### src/rtl/pipe_buff_pkg.sv
// Shared types and helpers for the two-entry skid pipeline stage.
package pipe_buff_pkg;

    typedef enum logic [1:0] {
        EMPTY = 2'd0,
        ONE   = 2'd1,
        FULL  = 2'd2
    } buff_state_e;

    function automatic int payload_width(input int wb_size, input int mem_size,
                                         input int flag_size, input int data_w,
                                         input int pc_w, input int rdst_w);
        return wb_size + mem_size + flag_size + (2 * data_w) + pc_w + rdst_w;
    endfunction

endpackage

### src/rtl/pipe_payload_reg.sv
// Load-enabled payload register with asynchronous active-low clear.
module pipe_payload_reg #(
    parameter int WIDTH = 8
) (
    input  logic             clk,
    input  logic             rst_n,
    input  logic             load,
    input  logic [WIDTH-1:0] d,
    output logic [WIDTH-1:0] q
);

    logic [WIDTH-1:0] data_r;

    // Capture the payload only when a transfer targets this entry.
    always_ff @(posedge clk or negedge rst_n) begin
        if (!rst_n) begin
            data_r <= '0;
        end else if (load) begin
            data_r <= d;
        end
    end

    assign q = data_r;

endmodule

### src/rtl/pipe_stage_buff.sv
// Two-entry skid pipeline register: main entry drives the outputs, skid entry
// catches the word accepted while downstream stalls.
module pipe_stage_buff
    import pipe_buff_pkg::*;
#(
    parameter int WB_SIZE   = 4,
    parameter int MEM_SIZE  = 6,
    parameter int FLAG_SIZE = 4,
    parameter int DATA_W    = 16,
    parameter int PC_W      = 32,
    parameter int RDST_W    = 3
) (
    input  logic                 clk,
    input  logic                 rst,
    input  logic                 i_flush,
    input  logic                 i_valid,
    output logic                 o_ready,
    input  logic                 i_ready,
    output logic                 o_valid,
    input  logic [WB_SIZE-1:0]   i_WB,
    input  logic [MEM_SIZE-1:0]  i_Mem,
    input  logic [PC_W-1:0]      i_pc,
    input  logic [RDST_W-1:0]    i_Rdst,
    input  logic [DATA_W-1:0]    i_alu,
    input  logic [DATA_W-1:0]    i_read_data1,
    input  logic [FLAG_SIZE-1:0] i_flag,
    output logic [WB_SIZE-1:0]   o_WB,
    output logic [MEM_SIZE-1:0]  o_Mem,
    output logic [PC_W-1:0]      o_pc,
    output logic [RDST_W-1:0]    o_Rdst,
    output logic [DATA_W-1:0]    o_alu,
    output logic [DATA_W-1:0]    o_read_data1,
    output logic [FLAG_SIZE-1:0] o_flag,
    output logic [1:0]           o_count
);

    localparam int PW = payload_width(WB_SIZE, MEM_SIZE, FLAG_SIZE, DATA_W, PC_W, RDST_W);

    buff_state_e state_r;
    logic        ready_r;
    logic        valid_r;
    logic [1:0]  count_r;

    logic          up_xfer_s;
    logic          dn_xfer_s;
    logic          main_load_s;
    logic          skid_load_s;
    logic          main_from_skid_s;
    logic [PW-1:0] in_pay_s;
    logic [PW-1:0] main_d_s;
    logic [PW-1:0] main_pay_s;
    logic [PW-1:0] skid_pay_s;

    logic [WB_SIZE-1:0]  main_wb_s;
    logic [MEM_SIZE-1:0] main_mem_s;

    assign in_pay_s  = {i_WB, i_Mem, i_pc, i_Rdst, i_alu, i_read_data1, i_flag};
    assign up_xfer_s = i_valid & ready_r;
    assign dn_xfer_s = valid_r & i_ready;

    // Steer the incoming word to main or skid; a flush suppresses every load.
    always_comb begin
        main_load_s      = 1'b0;
        skid_load_s      = 1'b0;
        main_from_skid_s = 1'b0;
        if (i_flush) begin
            main_load_s = 1'b0;
        end else begin
            case (state_r)
                EMPTY: main_load_s = up_xfer_s;
                ONE: begin
                    main_load_s = up_xfer_s & dn_xfer_s;
                    skid_load_s = up_xfer_s & ~dn_xfer_s;
                end
                FULL: begin
                    main_load_s      = dn_xfer_s;
                    main_from_skid_s = 1'b1;
                end
                default: main_load_s = 1'b0;
            endcase
        end
    end

    assign main_d_s = main_from_skid_s ? skid_pay_s : in_pay_s;

    pipe_payload_reg #(.WIDTH(PW)) u_main (
        .clk   (clk),
        .rst_n (rst),
        .load  (main_load_s),
        .d     (main_d_s),
        .q     (main_pay_s)
    );

    pipe_payload_reg #(.WIDTH(PW)) u_skid (
        .clk   (clk),
        .rst_n (rst),
        .load  (skid_load_s),
        .d     (in_pay_s),
        .q     (skid_pay_s)
    );

    // Occupancy FSM; ready/valid/count are registered alongside the state.
    always_ff @(posedge clk or negedge rst) begin
        if (!rst) begin
            state_r <= EMPTY;
            ready_r <= 1'b1;
            valid_r <= 1'b0;
            count_r <= 2'd0;
        end else if (i_flush) begin
            state_r <= EMPTY;
            ready_r <= 1'b1;
            valid_r <= 1'b0;
            count_r <= 2'd0;
        end else begin
            case (state_r)
                EMPTY: begin
                    if (up_xfer_s) begin
                        state_r <= ONE;
                        ready_r <= 1'b1;
                        valid_r <= 1'b1;
                        count_r <= 2'd1;
                    end
                end
                ONE: begin
                    if (up_xfer_s && !dn_xfer_s) begin
                        state_r <= FULL;
                        ready_r <= 1'b0;
                        valid_r <= 1'b1;
                        count_r <= 2'd2;
                    end else if (!up_xfer_s && dn_xfer_s) begin
                        state_r <= EMPTY;
                        ready_r <= 1'b1;
                        valid_r <= 1'b0;
                        count_r <= 2'd0;
                    end
                end
                FULL: begin
                    if (dn_xfer_s) begin
                        state_r <= ONE;
                        ready_r <= 1'b1;
                        valid_r <= 1'b1;
                        count_r <= 2'd1;
                    end
                end
                default: begin
                    state_r <= EMPTY;
                    ready_r <= 1'b1;
                    valid_r <= 1'b0;
                    count_r <= 2'd0;
                end
            endcase
        end
    end

    assign {main_wb_s, main_mem_s, o_pc, o_Rdst, o_alu, o_read_data1, o_flag} = main_pay_s;

    // Control fields become a bubble whenever no entry is presented.
    assign o_WB    = valid_r ? main_wb_s  : {WB_SIZE{1'b0}};
    assign o_Mem   = valid_r ? main_mem_s : {MEM_SIZE{1'b0}};
    assign o_valid = valid_r;
    assign o_ready = ready_r;
    assign o_count = count_r;

endmodule

### config.mk
export PLATFORM = ihp-sg13g2
export DESIGN_NAME = pipe_stage_buff
export DESIGN_NICKNAME = d
export VERILOG_FILES = /design/src/rtl/pipe_buff_pkg.sv /design/src/rtl/pipe_payload_reg.sv /design/src/rtl/pipe_stage_buff.sv
export SDC_FILE = /design/constraint.sdc
export NUM_CORES = 1
export LEC_CHECK = 0
export ABC_AREA = 1
export BUFFER_PORTS_ARGS = -buffer_cell sg13g2_buf_2
export CAP_MARGIN = 20
export CORE_MARGIN = 35
export CORE_UTILIZATION = 35
export CTS_CLUSTER_SIZE = 8
export DETAILED_ROUTE_END_ITERATION = 8
export SYNTH_ARGS = -nofsm -noshare
export SYNTH_HDL_FRONTEND = slang
export SYNTH_HIERARCHICAL = 1
export SYNTH_SLANG_ARGS = --single-unit
### constraint.sdc
create_clock -name clk -period 1.24 [get_ports clk]
set_input_delay 0.248 -clock clk [delete_from_list [all_inputs] [get_ports clk]]
set_output_delay 0.248 -clock clk [all_outputs]
set_load 0.1 [all_outputs]
# After elaboration in Yosys (flattened, before gate mapping)
# Index checks and enable logic that the tools add are counted.
# word_totals
ff_bits	166
# classes
n_mux	25
bitwise_logic	5
reduce_logical	6
eq_ne	5
# op_table
cell	n
$mux W81	1
$mux W1	13
$mux W2	5
$pmux W1 S3	3
$mux W6	1
$ne A3 B3 Y1 const B	2
$pmux W2 S3	1
$and A1 B1 Y1	4
$mux W4	1
$ne A4 B4 Y1 const B	1
$reduce_and A3 Y1	1
$eq A2 B1 Y1 const B	1
$eq A2 B2 Y1 const B	1
$logic_and A1 B1 Y1	2
$logic_not A1 Y1	2
$logic_not A2 Y1	1
$not A1 Y1	1

# Depth between registers and ports, before layout
# Gate-level depths: netlist of the first run.
# depth
word_depth	7
mapped_depth	10

# Hierarchy
# Netlist of the first run, hierarchy kept.
# modules_own_cells
module	cells_each	area_per_inst_um2	seq_area_each_um2	instances
pipe_payload_reg	342	6943.7	3968.1	2
pipe_stage_buff	150	2284.3	196.0	1

# Worst setup path after synthesis of the first run
# No wires, ideal clock.
# synth_path
kind	register to register
start	register valid_r, in the netlist o_valid
end	register u_main.data_r[0], in the netlist u_main/q[0]
synth_period_minus_slack_ns	1.401
path_stages_with_launch	10
arrival_time_ns	1.281
setup_time_ns	0.121
setup_slack_ns	-0.161
path_buffers	2
required_time_ns	1.119
path_cell_list	dfrbpq_1 nand2_1 inv_1 nand3_1 a21oi_1 buf_16 inv_16 buf_16 nand2_2 nand2_2
# synth_between
elab_chain_len	4
# synth_rtl
element	line	source
start, declared	pipe_stage_buff.sv:41	logic valid_r;
start signal, assigned	pipe_stage_buff.sv:107	valid_r <= 1'b0;
start signal, assigned	pipe_stage_buff.sv:112	valid_r <= 1'b0;
start signal, assigned	pipe_stage_buff.sv:120	valid_r <= 1'b1;
$and A1 B1 Y1 *	pipe_stage_buff.sv:59	assign dn_xfer_s = valid_r & i_ready;
$and A1 B1 Y1	pipe_stage_buff.sv:72	main_load_s = up_xfer_s & dn_xfer_s;
$pmux W1 S3 *	pipe_stage_buff.sv:69	case (state_r)
$mux W1 *	pipe_stage_buff.sv:66	if (i_flush) begin
named net main_load_s	pipe_stage_buff.sv:46	logic main_load_s;
end signal, assigned	pipe_payload_reg.sv:17	data_r <= '0;
end signal, assigned	pipe_payload_reg.sv:19	data_r <= d;
end, declared	pipe_payload_reg.sv:12	logic [WIDTH-1:0] data_r;
# The timed path passes the listed nets; every way through them passes the cells marked *.
# A chain may end at the register's enable or synchronous reset.

# Final worst setup path of the first run
# layout_path
start	register valid_r, in the netlist o_valid
end	output port o_Mem[3]
# layout_between
elab_chain_len	1
# layout_rtl
element	line	source
$mux W6	pipe_stage_buff.sv:159	assign o_Mem = valid_r ? main_mem_s : {MEM_SIZE{1'b0}};
end, declared	pipe_stage_buff.sv:28	output logic [MEM_SIZE-1:0] o_Mem,
# No other way between the ends.

==> results of run 1 <==
## Yosys cell counts
library cell  number
a21oi_1            1
buf_1              1
buf_16            18
buf_8             25
dfrbpq_1         166
inv_1             16
inv_16             2
mux2_1            81
nand2_1          189
nand2_2          322
nand2b_1           2
nand3_1            3
nor2_1             5
nor2_2             3
## flip-flops by register name (all words and copies together), names as in the netlist
signal    count
o_count       2
o_valid       1
u_skid/q     81
u_main/q     81
o_ready       1
## per-stage QoR
stage                     area (µm²)  utilization  total power, mW  hold WS (ns)  setup slack [ns]
after floorplan                16180            -            17.83        0.2648           0.02693
after global placement         18260       0.4020            19.58        0.2743           0.01833
after detailed placement       18270       0.4023            19.72        0.2768           -0.1312
after CTS                      19960       0.4395            25.60       0.01758          0.008030
after global routing           20610       0.4538            26.72     0.0001558          -0.04925
final                          20610       0.4538            25.70       0.05281           0.06186
## cell type report
| cell class | instances | area, µm² |
|---|---|---|
| clock buffers | 50 | 1511 |
| inverters | 18 | 185.1 |
| repair buffers | 332 | 4220 |
| multi-input cells | 606 | 6523 |
| fillers | 2672 | 24810 |
| flip-flops and latches | 166 | 8138 |
| clock inverters | 6 | 32.66 |
## critical path: stages, from the launching register on
cell and delay (ns):
dfrbpq_2 0.19, buf_8 0.08, buf_16 0.07, nand2_2 0.05, inv_2 0.05, buf_16 0.09
## metal layers
layer	GRT usage	vias up	part of all wire
Metal5	0	-	0.00018
Metal2	0.1327	2888	0.54
Metal3	0.09051	38	0.45
Metal1	-	3403	-
Metal4	0	2	0.013
## repair_timing
item	in CTS	in global routing
hold buffers	0	13
endpoints found under the hold margin	0	13
gates resized for setup	24	41
pin swaps	0	2
setup endpoints to repair	27	111
setup buffers	0	11
## power groups by stage
stage	clock network [mW]	logic, mW	registers, mW
global route	6.03	8.98	11.7
global placement	0	8.04	11.5
finish	5.70	8.46	11.5
CTS	5.78	8.29	11.5
floorplan	0	3.01	14.8
detailed placement	0	8.14	11.6
## logic make-up after synthesis
| group | Yosys count | synth area share |
|---|---|---|
| AOI/OAI and AO/OA | 1 | 0.0005610 |
| buffers and inverters | 62 | 0.09705 |
| DFF | 166 | 0.5029 |
| muxes | 81 | 0.09088 |
| and+or+nand+nor | 524 | 0.3087 |
## final timing paths
path                                   from      endpoint  cells past startpoint
setup / recovery                    o_valid      o_Mem[3]                      5
hold / removal             i_read_data1[12]  u_skid/q[16]                      3
setup reg to reg                    o_valid  u_skid/q[78]                     11
hold reg to reg                u_main/q[22]  u_main/q[22]                      2
max in group asynchronous               rst  u_skid/q[26]                      4
min in group asynchronous               rst  u_main/q[12]                      1
==> impl_metrics.toml, run 1 <==
[status]
outcome = "finished, violations left"
violations = "fanout limit"

[pwr]
power_frac_seq = 0.449
switching_share = 0.3361
intPower_mw = 17.06
p_switching_mw = 8.637
power_density_nw_per_um2 = 1247
ir_drop_mv = 51.34
cellLeakagePower_nw = 1743
clkPwrFrac = 0.222
comb_power_share = 0.329

[clock_network]
clockRootBuffer = "buf_8"
cts_max_level = 5
path_clk_slew_ns = 0.03
clock_latency_ns = 0.38
clock_path_buffers = 3
tritoncts = "built"
cts_made_buffers = 49
clock-sinks = 166

[critical_path]
critPathRequiredTime_ns = 0.99
end_kind = "output port"
worst-path-max-fanout = 8
crit_arrival_ns = 0.93
r2r_slack_ns = 0.11
start_kind = "flop"
crit_type = "reg -> out"

[floorplan]
start_util = 0.3561
rows = 56
die_area_um2 = 81200
num_io_pins = 171
tap-cell-count = 0
fp.dieW_um = 285.0
fp.coreArea_um2 = 45420
fp.dieH_um = 285.0

[routing]
ant_nets = 0
routedWlPerCell_um = 28.99
viasPerCell = 5.374
first_iter_violations = 201
wl_metal3_um = 15280
vias = 6331
routed_wl_um = 34160
drc = 0
firstDrtPassIters = 4
wl_metal4_um = 452
metal2Wirelength_um = 18420

[global_route]
grt_max_degree = 17
grt_pass1_vias = 6934
grt_pass1_wl_um = 50490
grt_usage = 0.05479
gr-total-overflow = 0
antenna_found_initial = 0

[finish]
final_cell_mix = "nand2_2 (333), buf_2 (183), nand2_1 (178)"
fin_nets = 1259
syn2layout_area_growth_pct = 27.44
drive_above_1_share = 0.5637
diodes = 0
fin_cells = 1178
final_common_cell = "nand2_2"

[placed_design]
numPortBuffers = 170
place_inst = 1098
dp_hpwl_um = 26890
place_congestion = 0.5130

[synth]
synth-seq-cells = 166
synth_area_per_cell_um2 = 19.39
synth_nets = 920
synth_warnings = 5
synth.cell_area_um2 = 16170
synth_top_area_frac = 0.5029
synth_cell_types = 14
ys_seq_area_frac = 0.5029
synth.largest_area_cell = "dfrbpq_1"
syn_inst = 834
ys_top_cells_by_area = "dfrbpq_1 (50%), nand2_2 (22%), mux2_1 (9.1%)"

[worst_hold_path]
hold_path.class = "in -> reg"

[sta]
finalSetupTns_ns = 0
final_max_slew_viol_count = 0
drv_fanout = 1
finalSetupViolCount = 0
relSlewSlack = 0.8994
final_hold_viol_count = 0
fin_skew_ns = 0.02199
fmaxAchievable_mhz = 848.8
rsz0062_at_grt = "true"
worst_slew_pin_slew_ns = 0.2524
fin_crit_sh = 0.9501
period_needed_ns = 1.178

[run]
max_cap_viol_count = 0
Power figures use the tool's default switching activity.
==> inputs of run 2 (changes only) <==
--- a/config.mk
+++ b/config.mk
@@ -12,7 +12,7 @@
 export CORE_UTILIZATION = 35
 export CTS_CLUSTER_SIZE = 8
 export DETAILED_ROUTE_END_ITERATION = 8
+export REMOVE_ABC_BUFFERS = 1
 export SYNTH_ARGS = -nofsm -noshare
 export SYNTH_HDL_FRONTEND = slang
-export SYNTH_HIERARCHICAL = 1
 export SYNTH_SLANG_ARGS = --single-unit
==> run 2 against run 1 <==
  * The flow still finishes with violations (fanout limit)
  * Worst setup slack got worse by 0.0094 ns
  * Final cell count rose by 7.3%
  * Sequential share of layout area increased by 2.0 points
  * Hold slack is essentially flat
  * Count of clock-buffer cells in the layout decreased by 1
  * Synthesized cell count is 21% higher
  * Clock skew decreased by 0.011 ns
  * Design area is 4.8% lower
  * Die area is 2.8% lower
  * Critical endpoint is now u_main.q[74]
  * Largest power group unchanged
==> impl_metrics.toml, run 2 <==
[pwr]
cellLeakagePower_nw = 1659
ir_drop_mv = 19.92
power_density_nw_per_um2 = 1257
power_mw = 24.66

[routing]
routed_wl_um = 34510
metal2Wirelength_um = 18150
viasPerCell = 5.426
drc = 0
wl_metal4_um = 331
wl_metal3_um = 16020
first_iter_violations = 240
vias = 6858
firstDrtPassIters = 4
ant_nets = 0
routedWlPerCell_um = 27.30

[synth]
yosysMostFrequentCell = "dfrbpq_1"
synth_warnings = 1
ys.flop_type = "dfrbpq_1"
ys_top_cells_by_count = "dfrbpq_1 (166), nand2_2 (163), nand2_1 (109)"
synth-seq-cells = 166
synth.largest_area_cell = "dfrbpq_1"
synth.cell_area_um2 = 15570
syn_inst = 1006
ys_seq_area_frac = 0.5223
synth_area_per_cell_um2 = 15.48
ys_top_cells_by_area = "dfrbpq_1 (52%), nand2_2 (11%), nand2_1 (5.1%)"
synth_top_area_frac = 0.5223
synth_cell_types = 17

[critical_path]
critPathMostFrequentCell = "nand2_2"
start_kind = "flop"
worst-path-max-fanout = 8
slowest_stage = "dfrbpq_2"
r2r-end = "u_main.q[74]"
r2r_start = "o_valid"
end_kind = "flop"
max_stage_delay_ns = 0.20
critPathRequiredTime_ns = 1.50
crit_type = "reg -> reg"
reg2reg_depth = 12
crit_arrival_ns = 1.45
path_cells = "buf_2 -> nand2_2 -> inv_2 -> nor2_2 -> o21ai_1 -> buf_8 -> nand2_2 -> buf_8 -> buf_8 -> buf_4 -> nand2_2 -> nand2_2"
r2r_slack_ns = 0.05

[placed_design]
numPortBuffers = 170
dp_slack_ns = -0.1427
place_inst = 1200
dpl_cell_area_um2 = 17560
place_congestion = 0.5413
dp_hpwl_um = 27550

[global_route]
grt_pass1_wl_um = 51520
grt_pass1_vias = 7256
antenna_found_initial = 0
grt_usage = 0.05675
gr-total-overflow = 0
grt_max_degree = 17

[sta]
fmaxAchievable_mhz = 842.1
fin_skew_ns = 0.01063
timing.final.ws_setup_ns = 0.05246
fin_crit_sh = 0.9577
drv_fanout = 1
final_max_slew_viol_count = 0
rsz0062_at_grt = "true"
final_hold_viol_count = 0
worst_slew_pin_slew_ns = 0.2431
relSlewSlack = 0.9030
finalSetupTns_ns = 0
hold_slack_ns = 0.05237
finalSetupViolCount = 0
period_needed_ns = 1.188

[floorplan]
tap-cell-count = 0
start_util = 0.3554
num_io_pins = 171
die_area_um2 = 78910
rows = 55
fp.dieH_um = 280.9
fp.coreArea_um2 = 43810
fp.dieW_um = 280.9

[finish]
fin_nets = 1346
final_common_cell = "buf_2"
finish.utilization = 0.4480
nFillCells = 2680
final_cell_mix = "buf_2 (192), nand2_2 (167), dfrbpq_1 (164)"
final_area_um2 = 19620
drive_above_1_share = 0.3853
syn2layout_area_growth_pct = 26.05
fin_cells = 1264
diodes = 0

[clock_network]
clockRootBuffer = "buf_8"
path_clk_slew_ns = 0.03
clock_latency_ns = 0.38
tritoncts = "built"
clock-sinks = 166
clock_path_buffers = 3
cts_max_level = 5
cts_made_buffers = 49
postCtsHoldBufs = 0

[status]
violations = "fanout limit"
outcome = "finished, violations left"

[worst_hold_path]
holdPathStages = 3
hold_path.class = "in -> reg"
min_to = "u_skid.q[76]"
min_from = "i_Mem[5]"

[run]
max_cap_viol_count = 0
run 2: changes by cell type after synthesis, moves of 80 or more:
cell,change
mux2_1,-81
nand2_2,-159
buf_1,+89
nand2_1,-80
nand3_1,+83
a21oi_1,+80
o21ai_1,+82
run 2: power by group:
group	internal (mW)	switching, mW	total [mW]
clock network	3.84	1.79	5.63
registers	10.4	0.748	11.1
logic	2.20	5.69	7.89
run 2: worst max-delay path, delay by kind of cell, from the launching register on:
family	cells	cell delay (ns)
buf+inv	6	0.53
simple gates	5	0.21
flops	1	0.20
compound gates	1	0.14
run 2: cell type report:
cell class | count | area [µm²] | area share
Sequential cell | 166 | 8136 | 0.4146
Multi-Input combinational cell | 607 | 5478 | 0.2791
Timing Repair Buffer | 338 | 3926 | 0.2001
Clock buffer | 49 | 1504 | 0.07665
Inverter | 98 | 547.9 | 0.02792
Clock inverter | 6 | 32.66 | 0.001664
run 2: how the worst max path moves through the flow:
stage               startpoint      endpoint  slack, ns
floorplan              o_valid  u_main.q[33]      -3.64
global placement       i_ready  u_main.q[33]      -0.04
detailed placement     i_flush  u_main.q[65]      -0.14
CTS                    o_valid      o_Mem[5]      0.001
global route           o_valid  u_main.q[33]      -0.04
finish                 o_valid  u_main.q[74]       0.05
run 2: repair_timing:
action	in CTS	in global routing
setup buffers	1	8
resized for setup	12	42
pin swaps	1	3
setup endpoints to repair	11	95
run 2: routing by layer:
layer	GRT usage	up-vias	share of wire
Metal1	-	3750	-
Metal2	0.1311	3054	0.53
Metal3	0.09832	51	0.46
Metal4	0.0005307	3	0.0096
Metal5	0	-	0.00017
run 2: cells by family after synthesis:
group | after synthesis | synth area share
simple gates | 444 | 0.2553
flops | 166 | 0.5223
compound gates | 163 | 0.09498
buf+inv | 233 | 0.1274
==> inputs of run 3 (changes only) <==
--- a/config.mk
+++ b/config.mk
@@ -5,7 +5,7 @@
 export SDC_FILE = /design/constraint.sdc
 export NUM_CORES = 1
 export LEC_CHECK = 0
-export ABC_AREA = 1
+export ABC_AREA = 0
 export BUFFER_PORTS_ARGS = -buffer_cell sg13g2_buf_2
 export CAP_MARGIN = 20
 export CORE_MARGIN = 35
@@ -13,6 +13,7 @@
 export CTS_CLUSTER_SIZE = 8
 export DETAILED_ROUTE_END_ITERATION = 8
 export REMOVE_ABC_BUFFERS = 1
+export SLEW_MARGIN = 40
 export SYNTH_ARGS = -nofsm -noshare
 export SYNTH_HDL_FRONTEND = slang
 export SYNTH_SLANG_ARGS = --single-unit
==> run 3 against run 2 <==
  * Synthesized cell count is 46% lower
  * Critical endpoint is now o_valid
  * Wire length is 15% lower
  * Synthesized area is 11% lower
  * Highest routed layer is now Metal4
  * Register-to-register slack better by 0.02 ns
  * The flow still finishes with violations (fanout limit)
==> impl_metrics.toml, run 3 <==
[finish]
final_area_um2 = 17290
drive_above_1_share = 0.3647
diodes = 0
syn2layout_area_growth_pct = 24.31
nFillCells = 2173
final_cell_mix = "mux2_1 (243), buf_2 (175), dfrbpq_1 (165)"
fin_nets = 847
final_common_cell = "mux2_1"

[sta]
worst_slew_pin_slew_ns = 0.2493
timing.final.ws_setup_ns = 0.05394
final_hold_viol_count = 0
final_max_slew_viol_count = 0
period_needed_ns = 1.186
fin_skew_ns = 0.006834
rsz0062_at_grt = "true"
fin_crit_sh = 0.9565
relSlewSlack = 0.9006
finalSetupViolCount = 0
drv_fanout = 1
fmaxAchievable_mhz = 843.1

[routing]
routed_wl_um = 29410
wl_metal3_um = 14290
vias = 4610
first_iter_violations = 178
wl_metal4_um = 156
highest_layer = "Metal4"
ant_nets = 0
firstDrtPassIters = 4
viasPerCell = 6.026
drc = 0
metal2Wirelength_um = 14960
routedWlPerCell_um = 38.44

[synth]
synth_top_area_frac = 0.5845
ys_top_cells_by_count = "mux2_1 (243), dfrbpq_1 (166), buf_1 (72)"
synth_area_per_cell_um2 = 25.62
synth.largest_area_cell = "dfrbpq_1"
ys.flop_type = "dfrbpq_1"
syn_inst = 543
ys_seq_area_frac = 0.5845
synth_warnings = 1
yosysMostFrequentCell = "mux2_1"
synth.cell_area_um2 = 13910
synth_cell_types = 20
ys_top_cells_by_area = "dfrbpq_1 (58%), mux2_1 (32%), buf_1 (3.8%)"
synth-seq-cells = 166

[floorplan]
tap-cell-count = 0
rows = 52
die_area_um2 = 72560
start_util = 0.3553
fp.dieW_um = 269.4
fp.dieH_um = 269.4
fp.coreArea_um2 = 39150
num_io_pins = 171

[critical_path]
worst-path-max-fanout = 7
critPathRequiredTime_ns = 0.99
start_kind = "flop"
crit_type = "reg -> out"
slowest_stage = "buf_2"
max_stage_delay_ns = 0.21
path_cells = "buf_8 -> buf_16 -> buf_2"
end_kind = "output port"
crit_arrival_ns = 0.94

[clock_network]
tritoncts = "built"
postCtsHoldBufs = 0
path_clk_slew_ns = 0.03
clockRootBuffer = "buf_8"
clock_path_buffers = 3
clock-sinks = 166
clock_latency_ns = 0.37
cts_max_level = 5
cts_made_buffers = 49

[pwr]
power_density_nw_per_um2 = 1287
power_mw = 22.26
cellLeakagePower_nw = 1531
ir_drop_mv = 9.323

[placed_design]
place_congestion = 0.5580
dp_hpwl_um = 23730
numPortBuffers = 170
dpl_cell_area_um2 = 15440
dp_slack_ns = -0.1100

[global_route]
grt_pass1_vias = 5314
grt_max_degree = 17
grt_pass1_wl_um = 42870
grt_usage = 0.05299
gr-total-overflow = 0
antenna_found_initial = 0

[status]
outcome = "finished, violations left"
violations = "fanout limit"

[worst_hold_path]
hold_path.class = "in -> reg"

[run]
max_cap_viol_count = 0
==> run 3: power by group <==
group	total [mW]	internal [mW]	switching (mW)
clock	5.63	3.84	1.79
combinational	5.74	1.94	3.80
sequential	10.9	10.2	0.725
==> run 3: logic make-up (layout without fill, tap and decap cells) <==
logic type,count (synthesis),after routing,share of synthesized area
simple gates,24,24,0.01539
compound gates,8,8,0.005735
xor+xnor,1,1,0.001043
mux,243,243,0.3169
flops,166,166,0.5845
buf+inv,101,323,0.07642
==> run 3: final cells by class <==
cell class | count | area [µm²] | area share
clock inverter | 6 | 32.66 | 0.001888
clock buffer | 49 | 1504 | 0.08697
sequential | 166 | 8134 | 0.4703
timing repair buffer | 267 | 2890 | 0.1671
multi-input combinational | 276 | 4728 | 0.2734
inverter | 1 | 5.443 | 0.0003147
==> run 3: per-stage QoR <==
step,hold WS [ns],setup TNS (ns),cells,util
4_1_cts,0.04290,0,762,0.4350
6_report,0.07577,0,765,0.4417
2_1_floorplan,0.2865,-457.12,443,-
5_1_grt,0.03708,-0.05962,765,0.4417
3_3_place_gp,0.3074,-6.357,707,0.3944
3_5_place_dp,0.3083,-8.774,707,0.3944
==> run 3: worst max-delay path: cells and delay by family, from the launching register on <==
kind	cells	cell delay, ns
buffers and inverters	3	0.37
flip-flops	1	0.19
==> run 3: what timing repair did <==
item,in CTS,in global routing
gates resized for setup,10,35
endpoints found under the hold margin,0,0
setup buffers,0,3
endpoints found under the setup margin,11,131
pin swaps,0,2
==> run 3: worst paths after layout <==
path	from	endpoint	slack, ns	cells past startpoint
min reg2reg	u_main.q[42]	u_main.q[42]	0.31	1
min in group asynchronous	rst	u_main.q[36]	0.26	2
min	i_Rdst[0]	u_skid.q[36]	0.08	2
max	o_valid	o_valid	0.05	3
max in group asynchronous	rst	u_skid.q[28]	0.62	3
max reg2reg	o_count[1]	u_main.q[43]	0.07	6
==> run 3: routing by layer <==
layer	global-route usage	up-vias
Metal5	0	-
Metal4	0	0
Metal3	0.09430	30
Metal2	0.1198	2167
Metal1	-	2413
